$ cat config.mk
export PLATFORM = ihp-sg13g2
export DESIGN_NAME = alu_arbiter
export DESIGN_NICKNAME = d
export VERILOG_FILES = /design/src/rtl/alu_arbiter.sv
export SDC_FILE = /design/constraint.sdc
export NUM_CORES = 1
export LEC_CHECK = 0
export ABC_AREA = 0
export BUFFER_PORTS_ARGS = -buffer_cell sg13g2_buf_2
export CORE_ASPECT_RATIO = 1.25
export CORE_UTILIZATION = 53
export CTS_BUF_LIST = sg13g2_buf_4
export DETAILED_ROUTE_END_ITERATION = 8
export PLACE_DENSITY = 0.9
export SLEW_MARGIN = 10
export SYNTH_ARGS = -nofsm -noshare
export SYNTH_HDL_FRONTEND = slang
export SYNTH_SLANG_ARGS = --single-unit
$ cat constraint.sdc
create_clock -name clock -period 1.8 [get_ports clock]
set_input_delay 0.18 -clock clock [delete_from_list [all_inputs] [get_ports clock]]
set_output_delay 0.18 -clock clock [all_outputs]
set_load 0.01 [all_outputs]
$ cat src/rtl/alu_arbiter.sv
// alu_arbiter: shares one ALU between two requesters with round-robin arbitration.
// Operands and opcode are captured into the ALU input registers at grant. The ALU
// result is captured after ALU_LAT+1 EXEC cycles and handed back to the winner.
// Optional macro ALU_ARB_OPCHECK_EN: opcodes outside the supported set bypass the
// ALU and are answered at once with o_rsp_err=1 and o_rsp_data=0.
module alu_arbiter #(
    parameter int NB_DATA = 6,
    parameter int NB_OP   = 6,
    parameter int ALU_LAT = 1
) (
    input  logic                 clock,
    input  logic                 reset,
    input  logic [1:0]           i_valid,
    input  logic [2*NB_DATA-1:0] i_A,
    input  logic [2*NB_DATA-1:0] i_B,
    input  logic [2*NB_OP-1:0]   i_OP,
    output logic [1:0]           o_ready,
    output logic [1:0]           o_rsp_valid,
    output logic [NB_DATA-1:0]   o_rsp_data,
    output logic                 o_rsp_err,
    input  logic [1:0]           i_rsp_ready,
    output logic [NB_DATA-1:0]   o_alu_A,
    output logic [NB_DATA-1:0]   o_alu_B,
    output logic [NB_OP-1:0]     o_alu_OP,
    input  logic [NB_DATA-1:0]   i_alu_result,
    output logic                 o_busy
);

    localparam int CNT_W = (ALU_LAT < 2) ? 1 : $clog2(ALU_LAT + 1);

    typedef enum logic [1:0] {IDLE, EXEC, RESP} state_t;

    state_t               state;
    state_t               next_state;
    logic                 ptr;
    logic                 winner;
    logic [CNT_W-1:0]     cnt;
    logic                 any_req;
    logic                 gnt_idx;
    logic                 op_ok;
    logic [NB_DATA-1:0]   sel_a;
    logic [NB_DATA-1:0]   sel_b;
    logic [NB_OP-1:0]     sel_op;

    // Pick the requester to grant and mux its command fields
    always_comb begin
        any_req = |i_valid;
        gnt_idx = (&i_valid) ? ptr : i_valid[1];
        sel_a   = gnt_idx ? i_A[2*NB_DATA-1:NB_DATA] : i_A[NB_DATA-1:0];
        sel_b   = gnt_idx ? i_B[2*NB_DATA-1:NB_DATA] : i_B[NB_DATA-1:0];
        sel_op  = gnt_idx ? i_OP[2*NB_OP-1:NB_OP]    : i_OP[NB_OP-1:0];
    end

`ifdef ALU_ARB_OPCHECK_EN
    function automatic logic op_supported(input logic [NB_OP-1:0] op);
        case (op)
            NB_OP'(6'b100000), NB_OP'(6'b100010), NB_OP'(6'b100100),
            NB_OP'(6'b100101), NB_OP'(6'b100110), NB_OP'(6'b100111),
            NB_OP'(6'b000011), NB_OP'(6'b000010): return 1'b1;
            default:                              return 1'b0;
        endcase
    endfunction

    assign op_ok = op_supported(sel_op);
`else
    assign op_ok = 1'b1;
`endif

    assign o_busy = (state != IDLE);

    // State register
    always_ff @(posedge clock or posedge reset) begin
        if (reset) state <= IDLE;
        else       state <= next_state;
    end

    // Next-state decode and combinational grant
    always_comb begin
        next_state = state;
        o_ready    = 2'b00;
        case (state)
            IDLE: begin
                if (any_req) begin
                    o_ready    = gnt_idx ? 2'b10 : 2'b01;
                    next_state = op_ok ? EXEC : RESP;
                end
            end
            EXEC: begin
                if (cnt == '0) next_state = RESP;
            end
            RESP: begin
                if (i_rsp_ready[winner]) next_state = IDLE;
            end
            default: next_state = IDLE;
        endcase
    end

    // Command capture, EXEC countdown, response register and pointer update
    always_ff @(posedge clock or posedge reset) begin
        if (reset) begin
            ptr         <= 1'b0;
            winner      <= 1'b0;
            cnt         <= '0;
            o_alu_A     <= '0;
            o_alu_B     <= '0;
            o_alu_OP    <= '0;
            o_rsp_valid <= 2'b00;
            o_rsp_data  <= '0;
        end else begin
            case (state)
                IDLE: begin
                    if (any_req) begin
                        winner <= gnt_idx;
                        if (op_ok) begin
                            o_alu_A  <= sel_a;
                            o_alu_B  <= sel_b;
                            o_alu_OP <= sel_op;
                            cnt      <= CNT_W'(ALU_LAT);
                        end else begin
                            o_rsp_data  <= '0;
                            o_rsp_valid <= gnt_idx ? 2'b10 : 2'b01;
                        end
                    end
                end
                EXEC: begin
                    if (cnt == '0) begin
                        o_rsp_data  <= i_alu_result;
                        o_rsp_valid <= winner ? 2'b10 : 2'b01;
                    end else begin
                        cnt <= cnt - 1'b1;
                    end
                end
                RESP: begin
                    if (i_rsp_ready[winner]) begin
                        o_rsp_valid <= 2'b00;
                        ptr         <= ~winner;
                    end
                end
                default: ;
            endcase
        end
    end

`ifdef ALU_ARB_OPCHECK_EN
    logic rsp_err;

    // Error flag: set on an unsupported grant, cleared when the response is taken
    always_ff @(posedge clock or posedge reset) begin
        if (reset) begin
            rsp_err <= 1'b0;
        end else if (state == IDLE && any_req && !op_ok) begin
            rsp_err <= 1'b1;
        end else if (state == RESP && i_rsp_ready[winner]) begin
            rsp_err <= 1'b0;
        end
    end

    assign o_rsp_err = rsp_err;
`else
    assign o_rsp_err = 1'b0;
`endif

endmodule

==> results of run 1 <==
power by group:
part / internal [uW] / switching [uW]
clock network: 184 / 159
registers: 1390 / 142
logic: 443 / 519
stage by stage:
step / instance area, sq um / worst slack, ps / hold slack, ps / utilization
floorplan: 2870 / 876 / 286 / -
global placement: 3550 / 714 / 284 / 0.684
detailed placement: 3550 / 650 / 281 / 0.684
CTS: 3680 / 443 / 148 / 0.710
global route: 3680 / 340 / 136 / 0.710
finish: 3680 / 440 / 151 / 0.710
path summary, 6_finish.rpt:
kind	slack, ps	end	start	cells past startpoint
hold / removal	150	o_alu_B[2]$_DFFE_PP0P_	i_B[2]	3
hold reg to reg	290	o_rsp_valid[0]$_DFFE_PP0P_	o_rsp_valid[0]$_DFFE_PP0P_	2
min in group asynchronous	280	cnt$_DFFE_PP0P_	reset	2
setup reg to reg	610	o_alu_B[3]$_DFFE_PP0P_	state[0]$_DFFE_PP0P_	6
max in group asynchronous	1030	o_alu_A[4]$_DFFE_PP0P_	reset	4
setup / recovery	440	o_busy	state[0]$_DFFE_PP0P_	5
cells by family after synthesis:
| kind of cell | count (synthesis) |
|---|---|
| AO/OA/AOI/OAI | 27 |
| buffers and inverters | 21 |
| flip-flops | 31 |
| multiplexers | 7 |
| other | 1 |
| AND/OR/NAND/NOR | 71 |
tightest hold or removal path, delay by kind of cell:
kind / cells / cell delay [ps]
and+or+nand+nor: 2 / 90
buffers and inverters: 1 / 60
area by class of cell:
class,count,area (sq um),area share
Clock buffer,9,131,0.0355
Timing Repair Buffer,101,871,0.237
Inverter,6,38.1,0.0103
Sequential cell,31,1520,0.413
Clock inverter,1,5.44,0.00148
Tie cell,1,7.26,0.00197
Multi-Input combinational cell,105,1110,0.302
layout by cell type, fill, tap and decap left out:
cell type,count
or2_1,1
and2_1,2
buf_1,25
nand4_1,36
nand2b_2,1
nand2b_1,2
nor2_2,3
nand2_2,1
mux2_1,7
buf_4,9
nor2b_1,2
inv_4,1
dfrbpq_1,31
inv_1,6
tielo,1
buf_2,76
nor2_1,1
nand2_1,2
nand3_1,18
o21ai_1,20
and3_1,2
a221oi_1,2
a21o_1,1
a21oi_1,4
metal layers:
| layer | vias to the layer above | GRT usage | routed length [um] |
|---|---|---|---|
| Metal1 | 808 | - | - |
| Metal2 | 732 | 0.210 | 3680 |
| Metal3 | 72 | 0.135 | 3070 |
| Metal4 | 2 | 0 | 239 |
| Metal5 | - | 0 | 20 |
state kept, by name (all words and copies together), names as in the netlist:
| name | count |
|---|---|
| state | 2 |
| o_alu_OP | 6 |
| o_rsp_valid | 2 |
| o_alu_A | 6 |
| ptr | 1 |
| o_rsp_data | 6 |
| o_alu_B | 6 |
| winner | 1 |
| cnt | 1 |
synth_stat cells (2+ instances only):
library cell and number:
mux2_1 7, nand2b_1 2, nand2_1 2, buf_8 4, o21ai_1 20, nor2b_1 2
and3_1 2, nor2_2 3, buf_1 4, and2_1 2, dfrbpq_1 31, nand4_1 36
inv_1 5, buf_2 6, a221oi_1 2, nand3_1 18, a21oi_1 4
==> impl_metrics.csv, run 1 <==
group,metric,value,unit
global_routing,grt_overflow_total,0,
cts,clk_pin_slew,40,ps
worst_setup_path,cp-start-kind,"flip-flop",
sta,fin_worst_skew,4.47,ps
cells_and_area,n_antenna_cell,0,
pwr,power_density,771,nW/um^2
synth,ys_seq_area_frac,0.530,
worst_setup_path,worst_path_largest_cell_delay,240,ps
floorplanning,dieHeight,117,um
cts,numCtsBuffers,9,
synth,yosys-top-cells-area,"dfrbpq_1 (53%), nand4_1 (14%), o21ai_1 (6.3%)",
global_routing,antenna_found_initial,0,
pwr,vdd_drop_max,0.00442,V
floorplanning,io_pins,78,
sta,drv_fanout,0,
cells_and_area,fillerInstances,251,
global_routing,grt_max_degree,9,
synth,netlist_instances,158,
synth,synth.avg_cell_area,18.1,sq um
worst_setup_path,critPathRequiredTime,1620,ps
run_status,status,"finished, final reports clean",
cts,cts_hold_buf,0,
cells_and_area,nets,303,
cells_and_area,drive_gt1_frac,0.358,
synth,synth_compound_area_frac,0.0905,
cells_and_area,syn_to_final_growth,28.4,%
sta,hold_viol_final,0,
sta,setup_violations,0,
routing,num_vias,1614,
sta,relSlewSlack,0.913,
routing,wl,7010,um
cts,cts_tree,"built",
global_routing,grt_pass1_wl,10700,um
synth,synth_top_flop_cell,"dfrbpq_1",
placement,placed_cells,244,
global_routing,grt_pass1_vias,1567,
cts,cts_resized,0,
cts,insertion_delay,220,ps
cts,postCtsSetupBuffers,0,
placement,place_congestion,0.594,
routing,wl_per_cell,27.6,um
cts,ctsRootBufferMaster,"buf_4",
sta,final_max_slew_viol_count,0,
cts,cts_sinks,31,
floorplanning,core_area,5180,sq um
floorplanning,tap_cells,0,
min_path,holdCritPathClass,"in2reg",
synth,syn_nets,206,
routing,ant_nets,0,
worst_setup_path,critical-path-top-delay-family,"buffers and inverters",
worst_setup_path,cpMaxStageDelayCell,"dfrbpq_1",
cts,cts_max_path_buffers,2,
synth,ys_warn_count,1,
synth,yosys.area.top_type_share,0.530,
synth,synth_comb_area_leader,"simple AND/OR/NAND/NOR gates",
worst_setup_path,cpMostUsedCell,"buf_1",
pwr,p_total,2840,uW
floorplanning,rows,21,
placement,portBuffers,76,
run,drv_cap,0,
synth,synth.area.mux_share,0.0443,
sta,fin_tns_setup,0,ps
synth,synth_area,2870,sq um
sta,period_minus_slack,1360,ps
worst_setup_path,critPathKind,"reg2out",
pwr,leakage,0.116,uW
worst_setup_path,critPathBufInv,4,
worst_setup_path,cp_max_fo,8,
sta,rsz0062_at_grt,"no",
sta,fmax,0.735,GHz
synth,synth_seq_cells,31,
sta,period_share,0.755,
routing,firstDrtPassIters,4,
sta,tightest_slew,218,ps
routing,drtIter0Drc,112,
synth,yosys.area_share.simple,0.253,
synth,yosys.area_share.xor_xnor,0,
floorplanning,start_util,0.553,
worst_setup_path,crit_chain,"nor2_2, buf_1, inv_4, buf_1, buf_2",
floorplanning,die_x,101,um
routing,viasPerCell,6.35,
routing,drc_errors,0,
global_routing,grt_use_total,0.0847,
cells_and_area,instances_no_fill,254,
placement,dp_hpwl,5600,um
floorplanning,die-area,11800,sq um
worst_setup_path,end_kind,"output pin",
synth,synthDistinctLibCells,25,
cts,htreeDepth,3,
synth,yosys.area.top_type,"dfrbpq_1",
worst_setup_path,worst-endpoint-arrival,1180,ps
No activity file was read; power rests on OpenSTA's default activity.
==> run 2, diff against run 1 <==
CORE_UTILIZATION = 45   (was 53)
PLACE_DENSITY = 0.81   (was 0.9)
clock period = 1.1 ns   (was 1.8 ns; I/O delays follow)
==> impl_metrics.csv, run 2 (synthesis gave the netlist of run 1 again) <==
group,metric,value,unit
run_status,status,"finished, final reports clean",
sta,setup_violations,0,
cells_and_area,syn_to_final_growth,31.3,%
cts,cts_max_path_buffers,2,
sta,tightest_slew,218,ps
placement,place_congestion,0.518,
cells_and_area,nets,309,
cells_and_area,drive_gt1_frac,0.385,
cells_and_area,seq_area,1520,sq um
floorplanning,start_util,0.464,
cells_and_area,instances_no_fill,260,
sta,relSlewSlack,0.913,
cells_and_area,final_common_cell,"buf_2",
cells_and_area,n_antenna_cell,0,
cts,cts_sinks,31,
routing,viasPerCell,6.03,
floorplanning,dieHeight,124,um
placement,portBuffers,76,
sta,fmax,0.958,GHz
routing,wl_per_cell,26.9,um
sta,fin_ws,56.5,ps
sta,hold_viol_final,0,
run,drv_cap,0,
floorplanning,die_x,106,um
sta,fin_worst_skew,3.38,ps
cts,cts_tree,"built",
worst_setup_path,critPathKind,"reg2out",
cells_and_area,final_cell_mix,"buf_2 (80), nand4_1 (36), dfrbpq_1 (29)",
global_routing,grt_pass1_wl,10700,um
sta,period_share,0.949,
pwr,leakage,0.174,uW
routing,drtIter0Drc,123,
routing,drc_errors,0,
routing,firstDrtPassIters,4,
global_routing,grt_max_degree,9,
routing,num_vias,1568,
worst_setup_path,critPathRequiredTime,990,ps
pwr,power_density,1260,nW/um^2
sta,final_max_slew_viol_count,0,
routing,wl,6990,um
placement,dpl_worst_slack,135,ps
sta,fin_tns_setup,0,ps
cts,htreeDepth,3,
worst_setup_path,cp_max_fo,7,
cts,ctsRootBufferMaster,"buf_4",
placement,placed_cells,246,
cts,insertion_delay,210,ps
pwr,vdd_drop_max,0.0164,V
floorplanning,tap_cells,0,
min_path,holdCritPathClass,"in2reg",
cells_and_area,multi_input_area,1120,sq um
worst_setup_path,cp-start-kind,"flip-flop",
cts,clk_pin_slew,40,ps
worst_setup_path,worst-endpoint-arrival,930,ps
sta,drv_fanout,0,
global_routing,grt_pass1_vias,1604,
worst_setup_path,end_kind,"output pin",
sta,period_minus_slack,1040,ps
floorplanning,rows,23,
cells_and_area,fillerInstances,338,
routing,ant_nets,0,
cells_and_area,fin_util,0.610,
cts,numCtsBuffers,9,
placement,dp_hpwl,5640,um
floorplanning,io_pins,78,
floorplanning,core_area,6180,sq um
floorplanning,die-area,13200,sq um
global_routing,grt_use_total,0.0750,
global_routing,antenna_found_initial,0,
global_routing,grt_overflow_total,0,
cts,cts_hold_buf,0,
sta,hold_slack,85.1,ps
## run 2: changes by cell type in the layout (fill, tap and decap cells not counted), sizes merged
cell	before	now
buf	110	116
## run 2: critical path, stage by stage (launching register included)
cell,delay (ps)
dfrbpq_2,210
nor2_2,100
buf_8,110
buf_4,100
and3_1,120
buf_2,90
## run 2: layout make-up
| class | count | area share |
|---|---|---|
| Timing Repair Buffer | 107 | 0.251 |
| Inverter | 6 | 0.0101 |
| Sequential cell | 31 | 0.404 |
| Clock buffer | 9 | 0.0347 |
| Multi-Input combinational cell | 105 | 0.296 |
| Tie cell | 1 | 0.00193 |
| Clock inverter | 1 | 0.00145 |
## run 2: worst paths after layout
check	startpoint	end	slack (ps)	cells after the start
min in group asynchronous	reset	o_alu_OP[1]$_DFFE_PP0P_	220	2
worst max register to register	state[0]$_DFFE_PP0P_	o_alu_A[0]$_DFFE_PP0P_	110	6
worst max-delay path	state[0]$_DFFE_PP0P_	o_ready[0]	60	5
worst min register to register	o_rsp_valid[1]$_DFFE_PP0P_	o_rsp_valid[1]$_DFFE_PP0P_	300	2
worst min-delay path	i_B[5]	o_alu_B[5]$_DFFE_PP0P_	90	3
max in group asynchronous	reset	o_rsp_valid[1]$_DFFE_PP0P_	570	4
## run 2: what timing repair did
item                                    CTS  global route
setup buffers                             1             3
pin swaps                                 1             1
resized for setup                         2             5
endpoints found under the setup margin    1             2
## run 2: layer usage
layer	track usage	share of wire	up-vias	wire, um
Metal3	0.0994	0.37	55	2570
Metal2	0.212	0.59	690	4110
Metal4	0	0.044	0	310
Metal5	0	0	-	0
Metal1	-	-	823	-
## run 2: report_power, final
group | internal (uW) | switching (uW)
logic | 814 | 871
registers | 2280 | 205
clock network | 301 | 252
total | 3400 | 1330
## run 2: stage by stage
stage / total power [uW] / area (sq um)
finish: 4730 / 3760
global route: 5000 / 3760
floorplan: 3500 / 2870
CTS: 4680 / 3720
detailed placement: 4090 / 3570
global placement: 4050 / 3570
==> run 3, diff against run 2 <==
SKIP_LAST_GASP = 1   (was not set)
clock period = 0.9 ns   (was 1.1 ns; I/O delays follow)
==> impl_metrics.csv, run 3 (synthesis gave the netlist of run 1 again) <==
group,metric,value,unit
worst_setup_path,r2r_slack,-30,ps
run_status,failed_checks,"setup timing",
routing,drtIter0Drc,156,
routing,ant_nets,0,
cells_and_area,final_common_cell,"buf_2",
floorplanning,io_pins,78,
cts,cts_max_path_buffers,2,
run_status,status,"finished with violations",
global_routing,grt_pass1_wl,11400,um
min_path,worstHoldEndpoint,"o_rsp_data[2]$_DFFE_PP0P_",
pwr,power_density,1570,nW/um^2
sta,final_max_slew_viol_count,0,
placement,place_congestion,0.525,
min_path,holdCritPathClass,"in2reg",
cts,cts_hold_buf,0,
sta,period_share,1.07,
placement,placed_area,3640,sq um
cells_and_area,fin_util,0.665,
worst_setup_path,end_kind,"output pin",
cts,numCtsBuffers,9,
cells_and_area,finalInstanceArea,4100,sq um
sta,drv_fanout,0,
floorplanning,die_x,106,um
routing,firstDrtPassIters,4,
global_routing,grt_pass1_vias,1643,
cells_and_area,drive_gt1_frac,0.434,
worst_setup_path,reg2regPathDepth,5,
global_routing,grt_use_total,0.0800,
worst_setup_path,critical-path-top-delay-family,"simple AND/OR/NAND/NOR gates",
cells_and_area,multi_input_area,1120,sq um
cells_and_area,syn_to_final_growth,43.2,%
sta,fin_ws,-62.4,ps
floorplanning,dieHeight,124,um
routing,drc_errors,0,
sta,relSlewSlack,0.932,
cts,insertion_delay,220,ps
cts,cts_tree,"built",
worst_setup_path,cp_max_fo,5,
routing,wl,7560,um
worst_setup_path,critPathRequiredTime,810,ps
worst_setup_path,worst-endpoint-arrival,870,ps
sta,setup_violations,5,
cts,cts_sinks,31,
floorplanning,tap_cells,0,
run,drv_cap,0,
cells_and_area,fillerInstances,301,
global_routing,grt_max_degree,9,
routing,wl_per_cell,28.3,um
sta,fmax,1.04,GHz
floorplanning,core_area,6180,sq um
cells_and_area,final_cell_mix,"buf_2 (81), nand4_1 (36), dfrbpq_1 (28)",
floorplanning,rows,23,
min_path,worstHoldPathCells,2,
worst_setup_path,crit_chain,"nor2_2, buf_2, and3_1, buf_2",
routing,viasPerCell,6.39,
sta,fin_worst_skew,5.63,ps
placement,dp_hpwl,5740,um
worst_setup_path,cp-start-kind,"flip-flop",
floorplanning,start_util,0.464,
cts,htreeDepth,3,
cts,ctsRootBufferMaster,"buf_4",
sta,tightest_slew,169,ps
cells_and_area,nets,316,
sta,rsz0062_at_grt,"yes",
global_routing,antenna_found_initial,0,
pwr,leakage,0.164,uW
worst_setup_path,worstReg2RegEnd,"o_alu_A[5]$_DFFE_PP0P_",
cells_and_area,n_antenna_cell,0,
worst_setup_path,cpMostUsedCell,"buf_2",
worst_setup_path,worst_path_largest_cell_delay,190,ps
worst_setup_path,r2r-start,"state[1]$_DFFE_PP0P_",
worst_setup_path,critPathBufInv,2,
floorplanning,die-area,13200,sq um
placement,portBuffers,76,
sta,period_minus_slack,962,ps
pwr,vdd_drop_max,0.0206,V
min_path,hold_start,"i_alu_result[2]",
pwr,p_total,6450,uW
worst_setup_path,cpMaxStageDelayCell,"dfrbpq_2",
routing,num_vias,1707,
worst_setup_path,critPathKind,"reg2out",
sta,hold_slack,69.7,ps
cts,clk_pin_slew,40,ps
global_routing,grt_overflow_total,0,
sta,hold_viol_final,0,
cells_and_area,seq_area,1520,sq um
[run 3: cell types whose count changed in the layout (fill, tap and decap cells not counted)]
| cell | delta |
|---|---|
| buf_8 | +8 |
| buf_1 | -7 |
| buf_16 | +3 |
| buf_4 | +2 |
| and2_1 | -1 |
| and2_2 | +1 |
| buf_2 | +1 |
| dfrbpq_1 | -1 |
| dfrbpq_2 | +1 |
| inv_16 | +1 |
| inv_4 | -1 |
[run 3: cell type report]
| type | count | area share |
|---|---|---|
| Clock buffer | 9 | 0.0318 |
| Clock inverter | 1 | 0.00133 |
| Inverter | 6 | 0.0150 |
| Multi-Input combinational cell | 105 | 0.272 |
| Sequential cell | 31 | 0.371 |
| Tie cell | 1 | 0.00177 |
| Timing Repair Buffer | 114 | 0.306 |
[run 3: worst max path at each step]
stage | start | endpoint | cells after the start
after global placement | state[1]$_DFFE_PP0P_ | o_alu_OP[2]$_DFFE_PP0P_ | 6
after detailed placement | state[1]$_DFFE_PP0P_ | o_alu_A[1]$_DFFE_PP0P_ | 5
after global routing | state[0]$_DFFE_PP0P_ | o_ready[1] | 4
final | state[1]$_DFFE_PP0P_ | o_ready[1] | 4
after CTS | state[0]$_DFFE_PP0P_ | o_ready[1] | 4
after floorplan | reset | cnt$_DFFE_PP0P_ | 1
[run 3: stage by stage]
step	setup slack [ps]	setup TNS (ps)	cells
after floorplan	66.0	0	158
final	-62.4	-163	267
after global placement	36.7	0	247
after global routing	-119	-562	267
after CTS	-51.6	-573	263
after detailed placement	-14.4	-19.5	247
[run 3: what timing repair did]
item,4_1_cts,5_1_grt
endpoints found under the setup margin,15,30
setup buffers,6,4
resized for setup,19,15
gates cloned,0,0
pin swaps,9,18
[run 3: metal layers]
metal   share of wire  vias up  track usage  routed length [um]
Metal1              -      841            -                   -
Metal2           0.57      764        0.225                4340
Metal3           0.36      102        0.105                2700
Metal4          0.068        0      0.00248                 514
Metal5              0        -            0                   0
[run 3: worst reg2reg max path, stage delays in order (launching register included)]
cell and delay [ps]:
dfrbpq_2 190, nor2_2 90, buf_2 120, buf_1 140, nand4_1 170, nand3_1 80
[run 3: where the power goes]
group	internal, uW	switching (uW)
clock	368	320
combinational	1500	1230
sequential	2790	242
total	4660	1790
